==> src/rtl/sprite_engine_ctrl_if.sv <==
// rtl/sprite_engine_ctrl_if.sv - beam, sprite config, sprite ROM and pixel output signals of the sprite engine
interface sprite_engine_ctrl_if #(
   parameter int NUM_SPRITES = 4
);
   localparam int IW = (NUM_SPRITES > 1) ? $clog2(NUM_SPRITES) : 1;

   // VGA timing generator side
   logic          frame_start;
   logic          active;
   logic [9:0]    x;
   logic [9:0]    y;

   // sprite configuration write port
   logic          cfg_we;
   logic [IW-1:0] cfg_index;
   logic          cfg_en;
   logic [9:0]    cfg_x;
   logic [9:0]    cfg_y;
   logic [3:0]    cfg_vx;
   logic [3:0]    cfg_vy;

   // shared sprite ROM
   logic [3:0]    rom_line;
   logic [3:0]    rom_column;
   logic          rom_red;
   logic          rom_green;
   logic          rom_blue;

   // colour output mux side
   logic          pixel_red;
   logic          pixel_green;
   logic          pixel_blue;
   logic          pixel_hit;
   logic          pixel_valid;
   logic          busy;

   modport master (
      output frame_start, active, x, y,
      output cfg_we, cfg_index, cfg_en, cfg_x, cfg_y, cfg_vx, cfg_vy,
      output rom_red, rom_green, rom_blue,
      input  rom_line, rom_column,
      input  pixel_red, pixel_green, pixel_blue, pixel_hit, pixel_valid, busy
   );

   modport slave (
      input  frame_start, active, x, y,
      input  cfg_we, cfg_index, cfg_en, cfg_x, cfg_y, cfg_vx, cfg_vy,
      input  rom_red, rom_green, rom_blue,
      output rom_line, rom_column,
      output pixel_red, pixel_green, pixel_blue, pixel_hit, pixel_valid, busy
   );
endinterface

==> src/rtl/sprite_engine_ctrl.sv <==
// rtl/sprite_engine_ctrl.sv - per-frame sprite motion with edge bounce and per-pixel priority hit test driving the sprite ROM
module sprite_engine_ctrl #(
   parameter int NUM_SPRITES = 4,
   parameter int H_ACTIVE    = 640,
   parameter int V_ACTIVE    = 480
) (
   input  logic                  clk,
   input  logic                  reset,
   sprite_engine_ctrl_if.slave   bus
);
   localparam int IW = (NUM_SPRITES > 1) ? $clog2(NUM_SPRITES) : 1;
   localparam logic [10:0] X_LIMIT = 11'(H_ACTIVE - 16);
   localparam logic [10:0] Y_LIMIT = 11'(V_ACTIVE - 16);

   typedef enum logic {IDLE, UPDATE} state_t;

   typedef struct packed {
      logic [9:0] p;
      logic [3:0] v;
   } axis_t;

   // One axis of the motion step: move, then clamp to the edge and reverse on overshoot.
   function automatic axis_t step_axis(input logic [9:0] p, input logic [3:0] v,
                                       input logic [10:0] limit);
      logic signed [10:0] n;
      logic [3:0]         neg;
      axis_t              r;
      n = $signed({1'b0, p}) + $signed({{7{v[3]}}, v});
      // -(-8) does not fit in 4 bits, so it saturates to +7
      neg = (v == 4'h8) ? 4'h7 : (~v + 4'h1);
      r.p = n[9:0];
      r.v = v;
      if (!v[3] && (v != 4'h0) && (n > $signed(limit))) begin
         r.p = limit[9:0];
         r.v = neg;
      end else if (v[3] && (n < 11'sd0)) begin
         r.p = 10'd0;
         r.v = neg;
      end
      return r;
   endfunction

   state_t        state, state_next;
   logic [IW-1:0] idx, idx_next;

   logic          en_r [NUM_SPRITES];
   logic [9:0]    sx_r [NUM_SPRITES];
   logic [9:0]    sy_r [NUM_SPRITES];
   logic [3:0]    vx_r [NUM_SPRITES];
   logic [3:0]    vy_r [NUM_SPRITES];

   axis_t         step_x, step_y;

   logic          hit;
   logic [3:0]    sel_x_lo, sel_y_lo;

   logic [3:0]    rom_line_r, rom_column_r;
   logic          hit1, valid1;
   logic          pixel_red_r, pixel_green_r, pixel_blue_r, pixel_hit_r, pixel_valid_r;

   // FSM state and sprite index register
   always_ff @(posedge clk) begin
      if (reset) begin
         state <= IDLE;
         idx   <= '0;
      end else begin
         state <= state_next;
         idx   <= idx_next;
      end
   end

   // Next state: walk every sprite once per frame_start; pulses during the walk are dropped
   always_comb begin
      state_next = state;
      idx_next   = idx;
      case (state)
         IDLE: begin
            if (bus.frame_start) begin
               state_next = UPDATE;
               idx_next   = '0;
            end
         end
         UPDATE: begin
            if (idx == IW'(NUM_SPRITES - 1)) begin
               state_next = IDLE;
               idx_next   = '0;
            end else begin
               idx_next = idx + IW'(1);
            end
         end
         default: begin
            state_next = IDLE;
            idx_next   = '0;
         end
      endcase
   end

   // Shared motion stepper for the sprite currently selected by idx
   always_comb begin
      step_x = step_axis(sx_r[idx], vx_r[idx], X_LIMIT);
      step_y = step_axis(sy_r[idx], vy_r[idx], Y_LIMIT);
   end

   // Sprite registers: a config write beats the motion step for the same sprite
   always_ff @(posedge clk) begin
      for (int i = 0; i < NUM_SPRITES; i++) begin
         if (reset) begin
            en_r[i] <= 1'b0;
            sx_r[i] <= '0;
            sy_r[i] <= '0;
            vx_r[i] <= '0;
            vy_r[i] <= '0;
         end else if (bus.cfg_we && (bus.cfg_index == IW'(i))) begin
            en_r[i] <= bus.cfg_en;
            sx_r[i] <= bus.cfg_x;
            sy_r[i] <= bus.cfg_y;
            vx_r[i] <= bus.cfg_vx;
            vy_r[i] <= bus.cfg_vy;
         end else if ((state == UPDATE) && (idx == IW'(i)) && en_r[i]) begin
            sx_r[i] <= step_x.p;
            vx_r[i] <= step_x.v;
            sy_r[i] <= step_y.p;
            vy_r[i] <= step_y.v;
         end
      end
   end

   // Hit test: descending scan so the lowest covering index is the one that sticks
   always_comb begin
      hit      = 1'b0;
      sel_x_lo = '0;
      sel_y_lo = '0;
      for (int i = NUM_SPRITES - 1; i >= 0; i--) begin
         if (en_r[i] && bus.active &&
             ({1'b0, bus.x} >= {1'b0, sx_r[i]}) && ({1'b0, bus.x} < ({1'b0, sx_r[i]} + 11'd16)) &&
             ({1'b0, bus.y} >= {1'b0, sy_r[i]}) && ({1'b0, bus.y} < ({1'b0, sy_r[i]} + 11'd16))) begin
            hit      = 1'b1;
            sel_x_lo = sx_r[i][3:0];
            sel_y_lo = sy_r[i][3:0];
         end
      end
   end

   // Stage 1: ROM address inside the selected sprite, parked at 0 when nothing is hit
   always_ff @(posedge clk) begin
      if (reset) begin
         rom_line_r   <= '0;
         rom_column_r <= '0;
         hit1         <= 1'b0;
         valid1       <= 1'b0;
      end else begin
         rom_line_r   <= hit ? (bus.y[3:0] - sel_y_lo) : 4'd0;
         rom_column_r <= hit ? (bus.x[3:0] - sel_x_lo) : 4'd0;
         hit1         <= hit;
         valid1       <= bus.active;
      end
   end

   // Stage 2: register ROM colour, blanked when no sprite covers the pixel
   always_ff @(posedge clk) begin
      if (reset) begin
         pixel_red_r   <= 1'b0;
         pixel_green_r <= 1'b0;
         pixel_blue_r  <= 1'b0;
         pixel_hit_r   <= 1'b0;
         pixel_valid_r <= 1'b0;
      end else begin
         pixel_red_r   <= hit1 & bus.rom_red;
         pixel_green_r <= hit1 & bus.rom_green;
         pixel_blue_r  <= hit1 & bus.rom_blue;
         pixel_hit_r   <= hit1;
         pixel_valid_r <= valid1;
      end
   end

   assign bus.rom_line    = rom_line_r;
   assign bus.rom_column  = rom_column_r;
   assign bus.pixel_red   = pixel_red_r;
   assign bus.pixel_green = pixel_green_r;
   assign bus.pixel_blue  = pixel_blue_r;
   assign bus.pixel_hit   = pixel_hit_r;
   assign bus.pixel_valid = pixel_valid_r;
   assign bus.busy        = (state == UPDATE);
endmodule

==> src/flat_wrapper.sv <==
// flat-port wrapper written by rule: the top's interface ports become plain ports
module sprite_engine_ctrl_flat 
#(
   parameter int NUM_SPRITES = 4,
   parameter int H_ACTIVE    = 640,
   parameter int V_ACTIVE    = 480
)
  (clk, reset, bus_frame_start, bus_active, bus_x, bus_y, bus_cfg_we, bus_cfg_index, bus_cfg_en, bus_cfg_x, bus_cfg_y, bus_cfg_vx, bus_cfg_vy, bus_rom_red, bus_rom_green, bus_rom_blue, bus_rom_line, bus_rom_column, bus_pixel_red, bus_pixel_green, bus_pixel_blue, bus_pixel_hit, bus_pixel_valid, bus_busy);
  sprite_engine_ctrl_if #(.NUM_SPRITES(NUM_SPRITES)) bus_i ();
  input  logic clk;
  input  logic reset;
  input wire logic [$bits(bus_i.frame_start)-1:0] bus_frame_start;
  input wire logic [$bits(bus_i.active)-1:0] bus_active;
  input wire logic [$bits(bus_i.x)-1:0] bus_x;
  input wire logic [$bits(bus_i.y)-1:0] bus_y;
  input wire logic [$bits(bus_i.cfg_we)-1:0] bus_cfg_we;
  input wire logic [$bits(bus_i.cfg_index)-1:0] bus_cfg_index;
  input wire logic [$bits(bus_i.cfg_en)-1:0] bus_cfg_en;
  input wire logic [$bits(bus_i.cfg_x)-1:0] bus_cfg_x;
  input wire logic [$bits(bus_i.cfg_y)-1:0] bus_cfg_y;
  input wire logic [$bits(bus_i.cfg_vx)-1:0] bus_cfg_vx;
  input wire logic [$bits(bus_i.cfg_vy)-1:0] bus_cfg_vy;
  input wire logic [$bits(bus_i.rom_red)-1:0] bus_rom_red;
  input wire logic [$bits(bus_i.rom_green)-1:0] bus_rom_green;
  input wire logic [$bits(bus_i.rom_blue)-1:0] bus_rom_blue;
  output wire logic [$bits(bus_i.rom_line)-1:0] bus_rom_line;
  output wire logic [$bits(bus_i.rom_column)-1:0] bus_rom_column;
  output wire logic [$bits(bus_i.pixel_red)-1:0] bus_pixel_red;
  output wire logic [$bits(bus_i.pixel_green)-1:0] bus_pixel_green;
  output wire logic [$bits(bus_i.pixel_blue)-1:0] bus_pixel_blue;
  output wire logic [$bits(bus_i.pixel_hit)-1:0] bus_pixel_hit;
  output wire logic [$bits(bus_i.pixel_valid)-1:0] bus_pixel_valid;
  output wire logic [$bits(bus_i.busy)-1:0] bus_busy;
  assign bus_i.frame_start = bus_frame_start;
  assign bus_i.active = bus_active;
  assign bus_i.x = bus_x;
  assign bus_i.y = bus_y;
  assign bus_i.cfg_we = bus_cfg_we;
  assign bus_i.cfg_index = bus_cfg_index;
  assign bus_i.cfg_en = bus_cfg_en;
  assign bus_i.cfg_x = bus_cfg_x;
  assign bus_i.cfg_y = bus_cfg_y;
  assign bus_i.cfg_vx = bus_cfg_vx;
  assign bus_i.cfg_vy = bus_cfg_vy;
  assign bus_i.rom_red = bus_rom_red;
  assign bus_i.rom_green = bus_rom_green;
  assign bus_i.rom_blue = bus_rom_blue;
  assign bus_rom_line = bus_i.rom_line;
  assign bus_rom_column = bus_i.rom_column;
  assign bus_pixel_red = bus_i.pixel_red;
  assign bus_pixel_green = bus_i.pixel_green;
  assign bus_pixel_blue = bus_i.pixel_blue;
  assign bus_pixel_hit = bus_i.pixel_hit;
  assign bus_pixel_valid = bus_i.pixel_valid;
  assign bus_busy = bus_i.busy;
  sprite_engine_ctrl #(.NUM_SPRITES(NUM_SPRITES), .H_ACTIVE(H_ACTIVE), .V_ACTIVE(V_ACTIVE)) u_core (.clk(clk), .reset(reset), .bus(bus_i));
endmodule
==> config.mk <==
export PLATFORM = ihp-sg13g2
export DESIGN_NAME = sprite_engine_ctrl_flat
export DESIGN_NICKNAME = d
export VERILOG_FILES = /design/src/rtl/sprite_engine_ctrl_if.sv /design/src/rtl/sprite_engine_ctrl.sv /design/src/flat_wrapper.sv
export SDC_FILE = /design/constraint.sdc
export NUM_CORES = 1
export LEC_CHECK = 0
export ABC_AREA = 1
export BUFFER_PORTS_ARGS = -buffer_cell sg13g2_buf_1
export CAP_MARGIN = 15
export CORE_MARGIN = 17
export CORE_UTILIZATION = 40
export DETAILED_ROUTE_END_ITERATION = 10
export PLACE_DENSITY = 0.58
export SYNTH_ARGS = -nofsm -noshare
export SYNTH_HDL_FRONTEND = slang
export SYNTH_SLANG_ARGS = --single-unit
==> constraint.sdc <==
create_clock -name clk -period 2.9 [get_ports clk]
set_input_delay 0.58 -clock clk [delete_from_list [all_inputs] [get_ports clk]]
set_output_delay 0.58 -clock clk [all_outputs]
set_load 0.05 [all_outputs]
==> results.txt, run 1 <==
In the final layout, the share of cells above drive strength 1 is 0.07260. IR analysis of the VDD net gives a maximum drop of 6.582 mV. The per-cell routed wire length is 26.53 um. The DRC marker count from the first detailed-route iteration came out at 680.

The worst-case reg-to-reg path depth came out at 14. The number of different library cells used by synthesis comes to 33. The routed design could run at a clock period as short as 2.590 ns.

The share of total power in combinational logic is 0.112. The layout has 3390 filler cells. The count of final max-slew check failures came to 0. The number of CTS-inserted buffers is 49. The wire length of the first global-routing pass is 83.35 mm. The relative slew slack came out at 0.7957. Setup repair after global routing left no endpoint under its margin. The worst path required time came out at 3.14 ns. Static timing analysis puts the maximum clock frequency at 386.1 MHz. For this run, the leading register cell type out of synthesis is sg13g2_dfrbpq_1. The number of antenna violations at the first check in global routing came out at 0. The global placer's final weighted congestion came out at 0.4900. The synthesized design spends more area on one cell type than any other, namely sg13g2_dfrbpq_1.

The final layout contains 2133 nets. The post-synthesis compound-gate area fraction came to 0.1431. For this run, the number of Yosys warnings is 1. The total cell area at the placement stage is 22100 um^2. The via count of the first global-routing pass is 11921. The clock reaches the later pin of the worst-skew pair after 0.38 ns. The number of vias after detailed routing is 12241.

The detailed-route DRC error count came out at 0. The power share of the clock group came out at 0.423. The final-report hold violation count came to 0. The ratio of final minimum period to clock period came out at 0.8931. Of the total synthesized cell area, the portion taken by AND, OR, NAND and NOR gates is 0.3683.

From left edge to right edge, the die measures 266.1 um. Summed over all failing endpoints, the final setup total negative slack is 0 ns. The number of max-fanout violations in the final report is 1. Port buffering added 72 buffers. The final reports fail on fanout limit. The arrival time of data at the critical path endpoint came out at 2.83 ns. The area growth from synthesis to layout came out at 9.799%. The min-delay analysis places its worst path in the category flip-flop to flip-flop. The initial cell density of the core is 0.4099.

The count of cells along the worst hold path is 1. The storage element area is 6664 um^2. The worst setup path is launched from a flip-flop.

The maximum fanout count along the critical path came out at 8. The summed instance area of the synthesized netlist is 21550 um^2. The tap cell count came out at 0. The count of state elements after synthesis is 136. The CTS root buffer is sg13g2_buf_8. The overall track demand over capacity in global routing is 0.1026.

Entering global routing, the biggest net connects 17 pins. TritonCTS built the clock tree. The number of vias per cell after detailed routing is 5.885. The area share of the leading cell type in the synthesized netlist came out at 0.3092. The run finished, with violations left.

The net switching power of the design came out at 1.245 mW. Sorting the synthesized cells by how often they occur yields sg13g2_nand2_1, sg13g2_inv_1, sg13g2_nand3_1, sg13g2_o21ai_1, sg13g2_dfrbpq_1. The buffer levels on the longest clock path is 3. After detailed routing, the total wire length is 55.19 mm. The area of the core came out at 52580 um^2. The overall die area is 70820 um^2. The number of detailed-routing iterations run before antenna repair is 5. The proportion of total power due to net switching is 0.2179. The critical path class is flip-flop to flip-flop.

The analysis attributes to cell leakage a power of 1891 nW. Of the post-synthesis cell area, the part taken by muxes is 0. The setup clock skew after layout came out at 0.01518 ns. STA classifies the critical path endpoint as a flip-flop. Of the total power, registers draw 0.465.

Of the total synthesized cell area, the portion taken by XOR and XNOR cells is 0.04176. The most numerous cell in the Yosys netlist is sg13g2_nand2_1. The finished cells cover 23670 um^2.

The number of routed nets with antenna violations came out at 0. The overall die height is 266.1 um. Setup violations remaining at the end of the flow were counted as 0. The initialized floorplan defines 60 standard-cell rows. After synthesis, the cell types taking the most area are sg13g2_dfrbpq_1, sg13g2_nand2_1, sg13g2_nand3_1.

The repair_antennas step left the layout with diodes totalling 0. The fraction of the yosys area taken by sequential cells came out at 0.3092. The total number of H-tree levels came out at 5. For this run the aggregate overflow at the end of global routing stands at 0. The ratio of total power to cell area came out at 241.5 nW/um^2. The number of clock sinks is 136.

The final worst-path setup slack came out at 0.3100 ns. The final core area utilization is 0.4501. The average size of a mapped cell came out at 11.72 um^2. The internal power of the cells totals 4.469 mW. Detailed placement ended at an HPWL of 44.49 mm. The number of violations of the max-capacitance limit is 0.

The number of standard cells after synthesis came out at 1839. The completed layout was analyzed and its total power is 5.716 mW. By area, the combinational part of the netlist is dominated by simple AND/OR/NAND/NOR gates.

The total I/O pin count came out at 73. The slew at the pin closest to its max-slew limit came out at 0.5124 ns. The worst slack at placement is 0.1157 ns. The clock slew seen by the registers of the worst setup and hold paths came out at 0.03 ns. The multi-input combinational cells in the finished layout cover a total of 11920 um^2.
## cells in the final DEF (no fill, tap or decap), types with 11 or more instances in the layout
cell type / count
sg13g2_and2_1: 11
sg13g2_nand2_2: 34
sg13g2_nor2_2: 14
sg13g2_a22oi_1: 88
sg13g2_buf_16: 16
sg13g2_nand2b_1: 31
sg13g2_inv_2: 12
sg13g2_xor2_1: 14
sg13g2_nand2_1: 571
sg13g2_nor2b_1: 17
sg13g2_inv_1: 190
sg13g2_xnor2_1: 48
sg13g2_nand3_1: 165
sg13g2_buf_8: 34
sg13g2_a21oi_1: 71
sg13g2_nor2_1: 105
sg13g2_buf_1: 165
sg13g2_dfrbpq_1: 135
sg13g2_nor3_1: 16
sg13g2_nor2b_2: 12
sg13g2_tiehi: 136
sg13g2_o21ai_1: 146
## worst max-delay path: stages, from the launching register on
cell,delay [ns]
sg13g2_dfrbpq_2,0.26
sg13g2_buf_1,0.19
sg13g2_buf_1,0.17
sg13g2_buf_1,0.16
sg13g2_buf_1,0.15
sg13g2_o21ai_1,0.09
sg13g2_a22oi_1,0.26
sg13g2_xnor2_1,0.23
sg13g2_xnor2_1,0.19
sg13g2_a21oi_1,0.12
sg13g2_nand2_2,0.05
sg13g2_buf_1,0.16
sg13g2_nand2_1,0.19
sg13g2_o21ai_1,0.15
sg13g2_o21ai_1,0.07
## logic make-up (layout without fill, tap and decap cells)
family	after synthesis	in the layout
flops	136	136
buf+inv	332	438
compound gates	317	317
other cells	1	136
xor+xnor	62	62
simple gates	991	991
## metal layers
layer   part of all wire  track usage  wire length, um
Metal2              0.49       0.2392            27300
Metal3              0.47       0.1758            25800
Metal4             0.038     0.001277             2079
Metal5           0.00014            0                8
## state kept, by name, summed over array words and instances (netlist names), named ones only
name	cells
u_core.bus.busy	1
u_core.idx	2
u_core.vy_r	16
u_core.vx_r	16
u_core.bus.rom_column	4
u_core.bus.rom_line	4
u_core.bus.pixel_blue	1
u_core.valid1	1
u_core.bus.pixel_valid	1
u_core.bus.pixel_green	1
u_core.sx_r	40
u_core.en_r	4
u_core.sy_r	40
u_core.bus.pixel_red	1
u_core.bus.pixel_hit	1
u_core.hit1	1
## through the flow
step                      hold WS (ns)  cells
after floorplan                 0.2464   1974
after global placement          0.2608   2022
after detailed placement        0.2562   2022
after CTS                       0.2648   2079
after global routing            0.2760   2080
final                           0.2610   2080
## cell type report
cell class,count,share of cell area
clock buffers,49,0.06356
inverters,201,0.04938
clock inverters,8,0.001840
tie cells,136,0.04171
flip-flops and latches,136,0.2816
multi-input cells,1370,0.5038
repair buffers,180,0.05812
## power groups by stage
stage | Combinational (mW) | Sequential (mW) | Clock (mW)
after floorplan | 0.516 | 2.65 | 0
after global placement | 0.621 | 2.68 | 0
after detailed placement | 0.630 | 2.68 | 0
after CTS | 0.633 | 2.66 | 2.43
after global routing | 0.715 | 2.66 | 2.53
final | 0.639 | 2.66 | 2.42
## worst paths after layout
kind                 start                      to  slack (ns)
max              flip-flop       u_core.sx_r[2][4]        0.31
min          u_core.valid1  u_core.bus.pixel_valid        0.26
max reg2reg      flip-flop       u_core.sx_r[2][4]        0.31
min reg2reg  u_core.valid1  u_core.bus.pixel_valid        0.26
## what timing repair did
action | CTS | global route
setup buffers | 0 | 1
hold buffers | 0 | 0
gates resized for setup | 0 | 1
setup endpoints to repair | 0 | 9
Power figures use the tool's default switching activity.
==> inputs of run 2 (changes only) <==
CTS_BUF_LIST = sg13g2_buf_4   (was not set)
==> run 2 against run 1 <==
  * The run still ends with fanout limit unresolved
  * Non-clock buffer count stayed put
  * Global-route usage hardly changed
  * Core utilization is 1.5 points lower
  * Die area stayed put
  * Total power is 21% lower
  * Clock skew is 0.0075 ns higher
  * Via count is 0.11% lower
  * Cell count stayed put
  * Register-to-register slack better by 0.02 ns
  * First-iteration DRC count is 1.0% higher
  * Setup slack better by 0.018 ns
  * Clock-buffer cell count stayed put
  * Critical path type unchanged
==> results.txt, run 2 (synthesized netlist as in run 1, its figures left out) <==
No sink is reached through more buffers than the 3 on the longest clock path. Measured along the x axis, the die boundary spans 266.1 um. The Metal2 global-route usage is 0.2394. The final-report hold violation count was 0. The run finished, with violations left.

The filler cell count in the final layout is 3462. Hold repair after CTS inserted 0 buffers. The flop-to-flop setup slack came out at 0.33 ns.

For this run, the top clock speed supported by timing is 388.9 MHz. The setup-violating endpoint count in the final report is 0. The total number of nets in the final design is 2133. The total I/O pin count came out at 73. The nature of the critical path startpoint is a flip-flop. The ratio of final minimum period to clock period is 0.8867. From synthesis to final layout, the design area changed by 6.120%. Of the cells placed in the final design, the portion with a size suffix greater than 1 is 0.07260.

For the worst-skew pair, the clock arrives at the later sink with an insertion delay of 0.40 ns. The count of final max-slew check failures came out at 0. The wire length of the first global-routing pass came out at 83.16 mm.

The worst path required time came out at 3.17 ns. For this configuration, the core starts out at a cell density of 0.4099. The final reports fail on fanout limit. The maximum fanout count along the critical path is 8. The capturing element type of the critical path is a flip-flop.

The global placer's final weighted congestion is 0.4900. The overall track demand over capacity in global routing is 0.1025. The number of max-fanout violations in the final report is 1. The arrival time of data at the critical path endpoint is 2.84 ns. Dividing the detail-routed wire length by the instance count gives 26.52 um. The final setup TNS is 0 ns. The relative slew slack came out at 0.7913.

The largest net degree at the start of global routing is 17. The library cell used most frequently in the layout, excluding fill and tap cells, is sg13g2_nand2_1. The number of port buffers is 72. The Metal3 global-route usage came out at 0.1754. The critical path in this run is classified as flip-flop to flip-flop. The slew at the pin closest to its max-slew limit came out at 0.5233 ns. The tap cell count is 0.

The number of antenna violations at the first check in global routing is 0. After detailed routing, the total wire length is 55.16 mm. The clock slew seen by the registers of the worst setup and hold paths is 0.04 ns. The number of CTS-inserted buffers came out at 49. The area of the core is 52580 um^2. The worst reg2reg path endpoint is u_core.vy_r[0][2]. CTS placed an instance of sg13g2_buf_4 at the clock tree root. The final core area utilization came out at 0.4350.

The detailed-route DRC error count came out at 0. The total overflow left after global routing is 0. The number of routed nets with antenna violations is 0. The largest registers in the layout are u_core.sx_r: 40 flops, u_core.sy_r: 40 flops. The tool flagged a number of max-cap violations equal to 0. IR analysis of the VDD net gives a maximum drop of 17.26 mV. Counting instances, the worst hold path has a depth of 1.

The TritonCTS clock tree is done. The ratio of total power to cell area came out at 196.7 nW/um^2. The min-delay analysis places its worst path in the category flip-flop to flip-flop. The total cell area at the placement stage came out at 22100 um^2. The number of antenna diodes in the final layout is 0. The DRC marker count from the first detailed-route iteration is 687. For this design, the sink count on the clock tree is 136. For the finished layout, the period the worst path requires is 2.571 ns. The critical path ends at u_core.vy_r[0][2]. The via count of the first global-routing pass came to 11899. The die covers 70820 um^2.

The setup clock skew after layout is 0.02270 ns. The worst-case reg-to-reg path depth is 24. The number of vias per cell after detailed routing is 5.879.

The initialized floorplan defines 60 standard-cell rows. Setup repair after global routing left no endpoint under its margin. The multi-input logic area is 11920 um^2. Leaving out fill and tap cells, the most frequent cells in the layout are sg13g2_nand2_1, sg13g2_inv_1, sg13g2_nand3_1, sg13g2_buf_1, sg13g2_o21ai_1. In this run the number of H-tree levels came out at 5. The finished cells cover 22870 um^2.

Measured along the y axis, the die boundary spans 266.1 um. The peak-usage layer in the global routing report is Metal2. The detailed placer's ending HPWL is 44.49 mm. The routed layout has 12228 vias.

The number of detailed-routing iterations run before antenna repair is 5. The total leakage power came out at 1911 nW. In the global route stage, Metal4 resource usage came out at 0.001277. The storage element area is 6664 um^2.
run 2: how the worst min path moves through the flow:
stage / startpoint / end
detailed placement: u_core.valid1 / u_core.bus.pixel_valid
floorplan: u_core.valid1 / u_core.bus.pixel_valid
global route: bus_rom_blue / u_core.bus.pixel_blue
finish: u_core.valid1 / u_core.bus.pixel_valid
CTS: u_core.valid1 / u_core.bus.pixel_valid
global placement: u_core.valid1 / u_core.bus.pixel_valid
run 2: cell type report:
cell class                      instances  area share
Multi-Input combinational cell       1370      0.5213
Sequential cell                       136      0.2914
Timing Repair Buffer                  180     0.06013
Inverter                              201     0.05109
Tie cell                              136     0.04315
Clock buffer                           49     0.03110
Clock inverter                          8    0.001904
run 2: layer usage:
metal / wire length (um) / part of all wire
Metal2: 27420 / 0.50
Metal3: 25870 / 0.47
Metal4: 1824 / 0.033
Metal5: 33 / 0.00060
run 2: timing repair:
item | CTS | global route
endpoints found under the setup margin | 0 | 16
resized for setup | 0 | 1
setup buffers | 0 | 1
run 2: critical path, cell delays in order, from the launching register on:
cell and delay, ns:
sg13g2_dfrbpq_2 0.27, sg13g2_buf_2 0.17, sg13g2_buf_8 0.11, sg13g2_nand2_1 0.05, sg13g2_nand2_1 0.04, sg13g2_nor2_1 0.05
sg13g2_nor2_1 0.10, sg13g2_nor2_1 0.07, sg13g2_o21ai_1 0.16, sg13g2_nand2_2 0.08, sg13g2_nand2_2 0.05, sg13g2_nand2_2 0.05
sg13g2_nand3_1 0.07, sg13g2_nand2_2 0.08, sg13g2_nand2_2 0.04, sg13g2_nand4_1 0.16, sg13g2_nand2_2 0.07, sg13g2_nand3_1 0.12
sg13g2_nand2_1 0.06, sg13g2_nor2_1 0.05, sg13g2_nand2_2 0.10, sg13g2_buf_1 0.16, sg13g2_nand3_1 0.17, sg13g2_nand3_1 0.08
sg13g2_nand3_1 0.08
run 2: power by group:
part / total [mW] / switching [mW] / internal [mW]
clock: 1.21 / 0.581 / 0.626
combinational: 0.640 / 0.431 / 0.209
sequential: 2.65 / 0.0426 / 2.61
run 2: per-stage QoR:
step                      cells  total power [mW]  hold slack, ns  setup WS [ns]
final                      2080             4.498          0.2653         0.3285
after global routing       2080             4.687          0.2735        0.07075
after CTS                  2079             4.496          0.2689         0.2306
after detailed placement   2022             3.310          0.2562         0.1157
after global placement     2022             3.301          0.2608        0.08922
after floorplan            1974             3.170          0.2464         0.6359
==> inputs of run 3 (changes only) <==
GPL_TIMING_DRIVEN = 0   (was not set)
==> run 3 against run 2 <==
  * The run still ends with fanout limit unresolved
  * Non-clock buffer count up 123
  * Combinational power up 33%
  * Critical path type unchanged
  * Via count up 8.4%
  * Critical endpoint is now u_core.sx_r[1][0]
  * Clock-buffer cell count unchanged
  * Critical path depth up 6
==> results.txt, run 3 (synthesized netlist as in run 1, its figures left out) <==
Following the worst setup path forward leads to its endpoint at u_core.sx_r[1][0]. For this design, the slowest cell found on the critical path is sg13g2_dfrbpq_2. Summing over every cut layer, the via total after detailed routing is 13252. The final-report hold violation count is 0. The final core area utilization came out at 0.4772.

STA classifies the critical path endpoint as a flip-flop. The number of routed nets with antenna violations is 0. The first global-routing pass estimated 94.79 mm of wire.

The final non-filler cell area came out at 25090 um^2. The total cell area at the placement stage is 23460 um^2. Setup slack on the worst reg-to-reg path comes out at 0.12 ns. CTS built an H-tree with a depth of 5. The largest net degree at the start of global routing is 17. The via count of the first global-routing pass is 12361. The final reports fail on fanout limit. The number of CTS-inserted buffers is 49. The number of antenna violations at the first check in global routing came out at 0.

The run finished, with violations left. The flow inserted 0 tap cells. The worst supply voltage drop on vdd came out at 8.598 mV. Counting cells, the worst reg-to-reg path comes to 30. In the final layout, the share of cells above drive strength 1 is 0.1189. The sequential power share is 0.561.

Relative to the synthesized area, the layout overhead comes to 16.42%. The total I/O pin count is 73. The worst path required time is 3.17 ns. The number of vias per cell after detailed routing is 6.015. The worst register-to-register path ends at u_core.sx_r[1][0]. The DRC marker count from the first detailed-route iteration is 1030.

For the worst setup path, the data arrival time is 3.05 ns. The setup clock skew after layout came out at 0.01844 ns. The number of detailed-routing iterations run before antenna repair came out at 5. On the worst path, the slowest cell contributes a delay of 0.20 ns. The maximum fanout count along the critical path is 8.

Leaving out fill and tap cells, the most frequent cell in the layout is sg13g2_nand2_1. The count of final max-slew check failures came to 0. The antenna diode instance count came out at 0.

The total global routing overflow came out at 0. Counting every sink on the clock net gives 136. The path class of the tightest hold or removal check is flip-flop to flip-flop. The net switching power of the design came out at 1.114 mW. The clock passes through at most 3 buffers.

The area of the core is 52580 um^2. The TritonCTS clock tree is done. For this run, the total global-route usage over all layers was measured as 0.1222. The worst pin sits at a relative slew slack of 0.7172. Across the run, the number of max-cap violations was 0. For this run, the post-layout net count is 2256. For the final routed database, the setup TNS stands at 0 ns. The number of max-fanout violations in the final report was 1. The proportion of total power due to net switching came out at 0.2379.

Clock latency on the worst-skew pair, taken at its later pin, is 0.41 ns. The number of rows created at floorplan came out at 60. The clock slew seen by the registers of the worst setup and hold paths is 0.04 ns.

Leaving out fill and tap cells, the most frequent cells in the layout are sg13g2_nand2_1, sg13g2_buf_1, sg13g2_inv_1. The internal power contribution came out at 3.568 mW. The slew at the pin closest to its max-slew limit is 0.7091 ns.

The detailed placer's ending HPWL is 53.29 mm. Together, buffers and inverters on the worst path number 18. The critical path is of the flip-flop to flip-flop type. The overall die area came out at 70820 um^2.

In this run, post-CTS hold repair placed 0 buffers. The per-cell routed wire length is 30.20 um. The minimum clock period is 2.780 ns. The most frequent cell on the critical path is sg13g2_buf_16. Among cell families on the critical path, the largest total delay comes from buffers and inverters. In this run the horizontal extent of the chip is 266.1 um. For this run, the top clock speed supported by timing is 359.7 MHz. After detailed routing, the number of remaining DRC violations is 0. The filler cell count in the final layout came out at 3350. The power share of the clock group is 0.256. The setup-violating endpoint count in the final report is 0.

After detailed routing, the total wire length is 66.53 mm. The overall die height is 266.1 um. The ratio of final minimum period to clock period is 0.9586. For this configuration, the core starts out at a cell density of 0.4099.

The worst setup path is launched from a flip-flop. In this run the power density over the cells is 186.7 nW/um^2. The number of port buffers came out at 52. The share of total power in combinational logic is 0.182. The congestion estimate from routability-driven global placement came to 0.4991. The worst hold slack is 0.2609 ns. The tree is rooted in a sg13g2_buf_4. Summed over all cells, the static leakage comes to 1818 nW. The critical path crosses 30 cells after its start point. The largest registers in the layout are u_core.sx_r: 40 flops, u_core.sy_r: 40 flops.
[run 3: cell count changes in the layout (fill, tap and decap cells not counted), moves of 11 or more]
cell and change:
sg13g2_buf_1 +30, sg13g2_buf_2 +29, sg13g2_buf_16 +16, sg13g2_nand2_1 -11, sg13g2_buf_4 +22, sg13g2_nand2_2 +11
sg13g2_buf_8 +26
[run 3: area by class of cell]
type | instances | area, um^2 | share of cell area
multi-input cells | 1370 | 12000 | 0.4782
flip-flops and latches | 136 | 6664 | 0.2656
plain buffers | 128 | 1791 | 0.07137
repair buffers | 175 | 1724 | 0.06869
inverters | 201 | 1172 | 0.04671
tie cells | 136 | 987.0 | 0.03933
clock buffers | 49 | 711.2 | 0.02834
clock inverters | 8 | 43.55 | 0.001735
[run 3: layer usage]
| metal | vias up | wire, um | share of wire | track usage |
|---|---|---|---|---|
| Metal5 | - | 61 | 0.00092 | 0 |
| Metal4 | 6 | 3647 | 0.055 | 0.002250 |
| Metal3 | 537 | 30700 | 0.46 | 0.2063 |
| Metal2 | 6130 | 32120 | 0.48 | 0.2880 |
| Metal1 | 6579 | - | - | - |
[run 3: how the worst min path moves through the flow]
stage	from	to	slack, ns	depth (start not counted)
4_1_cts	u_core.valid1	u_core.bus.pixel_valid	0.26	1
5_1_grt	bus_rom_blue	u_core.bus.pixel_blue	0.27	2
2_1_floorplan	u_core.valid1	u_core.bus.pixel_valid	0.25	1
3_3_place_gp	u_core.valid1	u_core.bus.pixel_valid	0.25	1
6_report	u_core.valid1	u_core.bus.pixel_valid	0.26	1
3_5_place_dp	u_core.valid1	u_core.bus.pixel_valid	0.26	1
[run 3: metrics by stage]
stage | cells | setup slack, ns | total power [mW]
2_1_floorplan | 1974 | 0.6359 | 3.170
3_3_place_gp | 2026 | -0.03397 | 3.364
3_5_place_dp | 2102 | -1.530 | 3.405
4_1_cts | 2178 | 0.006188 | 4.605
5_1_grt | 2203 | -0.03346 | 4.850
6_report | 2203 | 0.1201 | 4.684
[run 3: timing repair]
action / in CTS / in global routing
gates resized for setup: 52 / 40
setup buffers: 19 / 28
endpoints found under the setup margin: 112 / 91
pin swaps: 16 / 20
[run 3: power by group through the flow]
stage                     combinational, mW  clock (mW)  sequential [mW]
after floorplan                       0.516           0             2.65
after global placement                0.705           0             2.66
after detailed placement              0.744           0             2.66
after CTS                             0.782        1.19             2.63
after global routing                  0.929        1.29             2.63
final                                 0.854        1.20             2.63
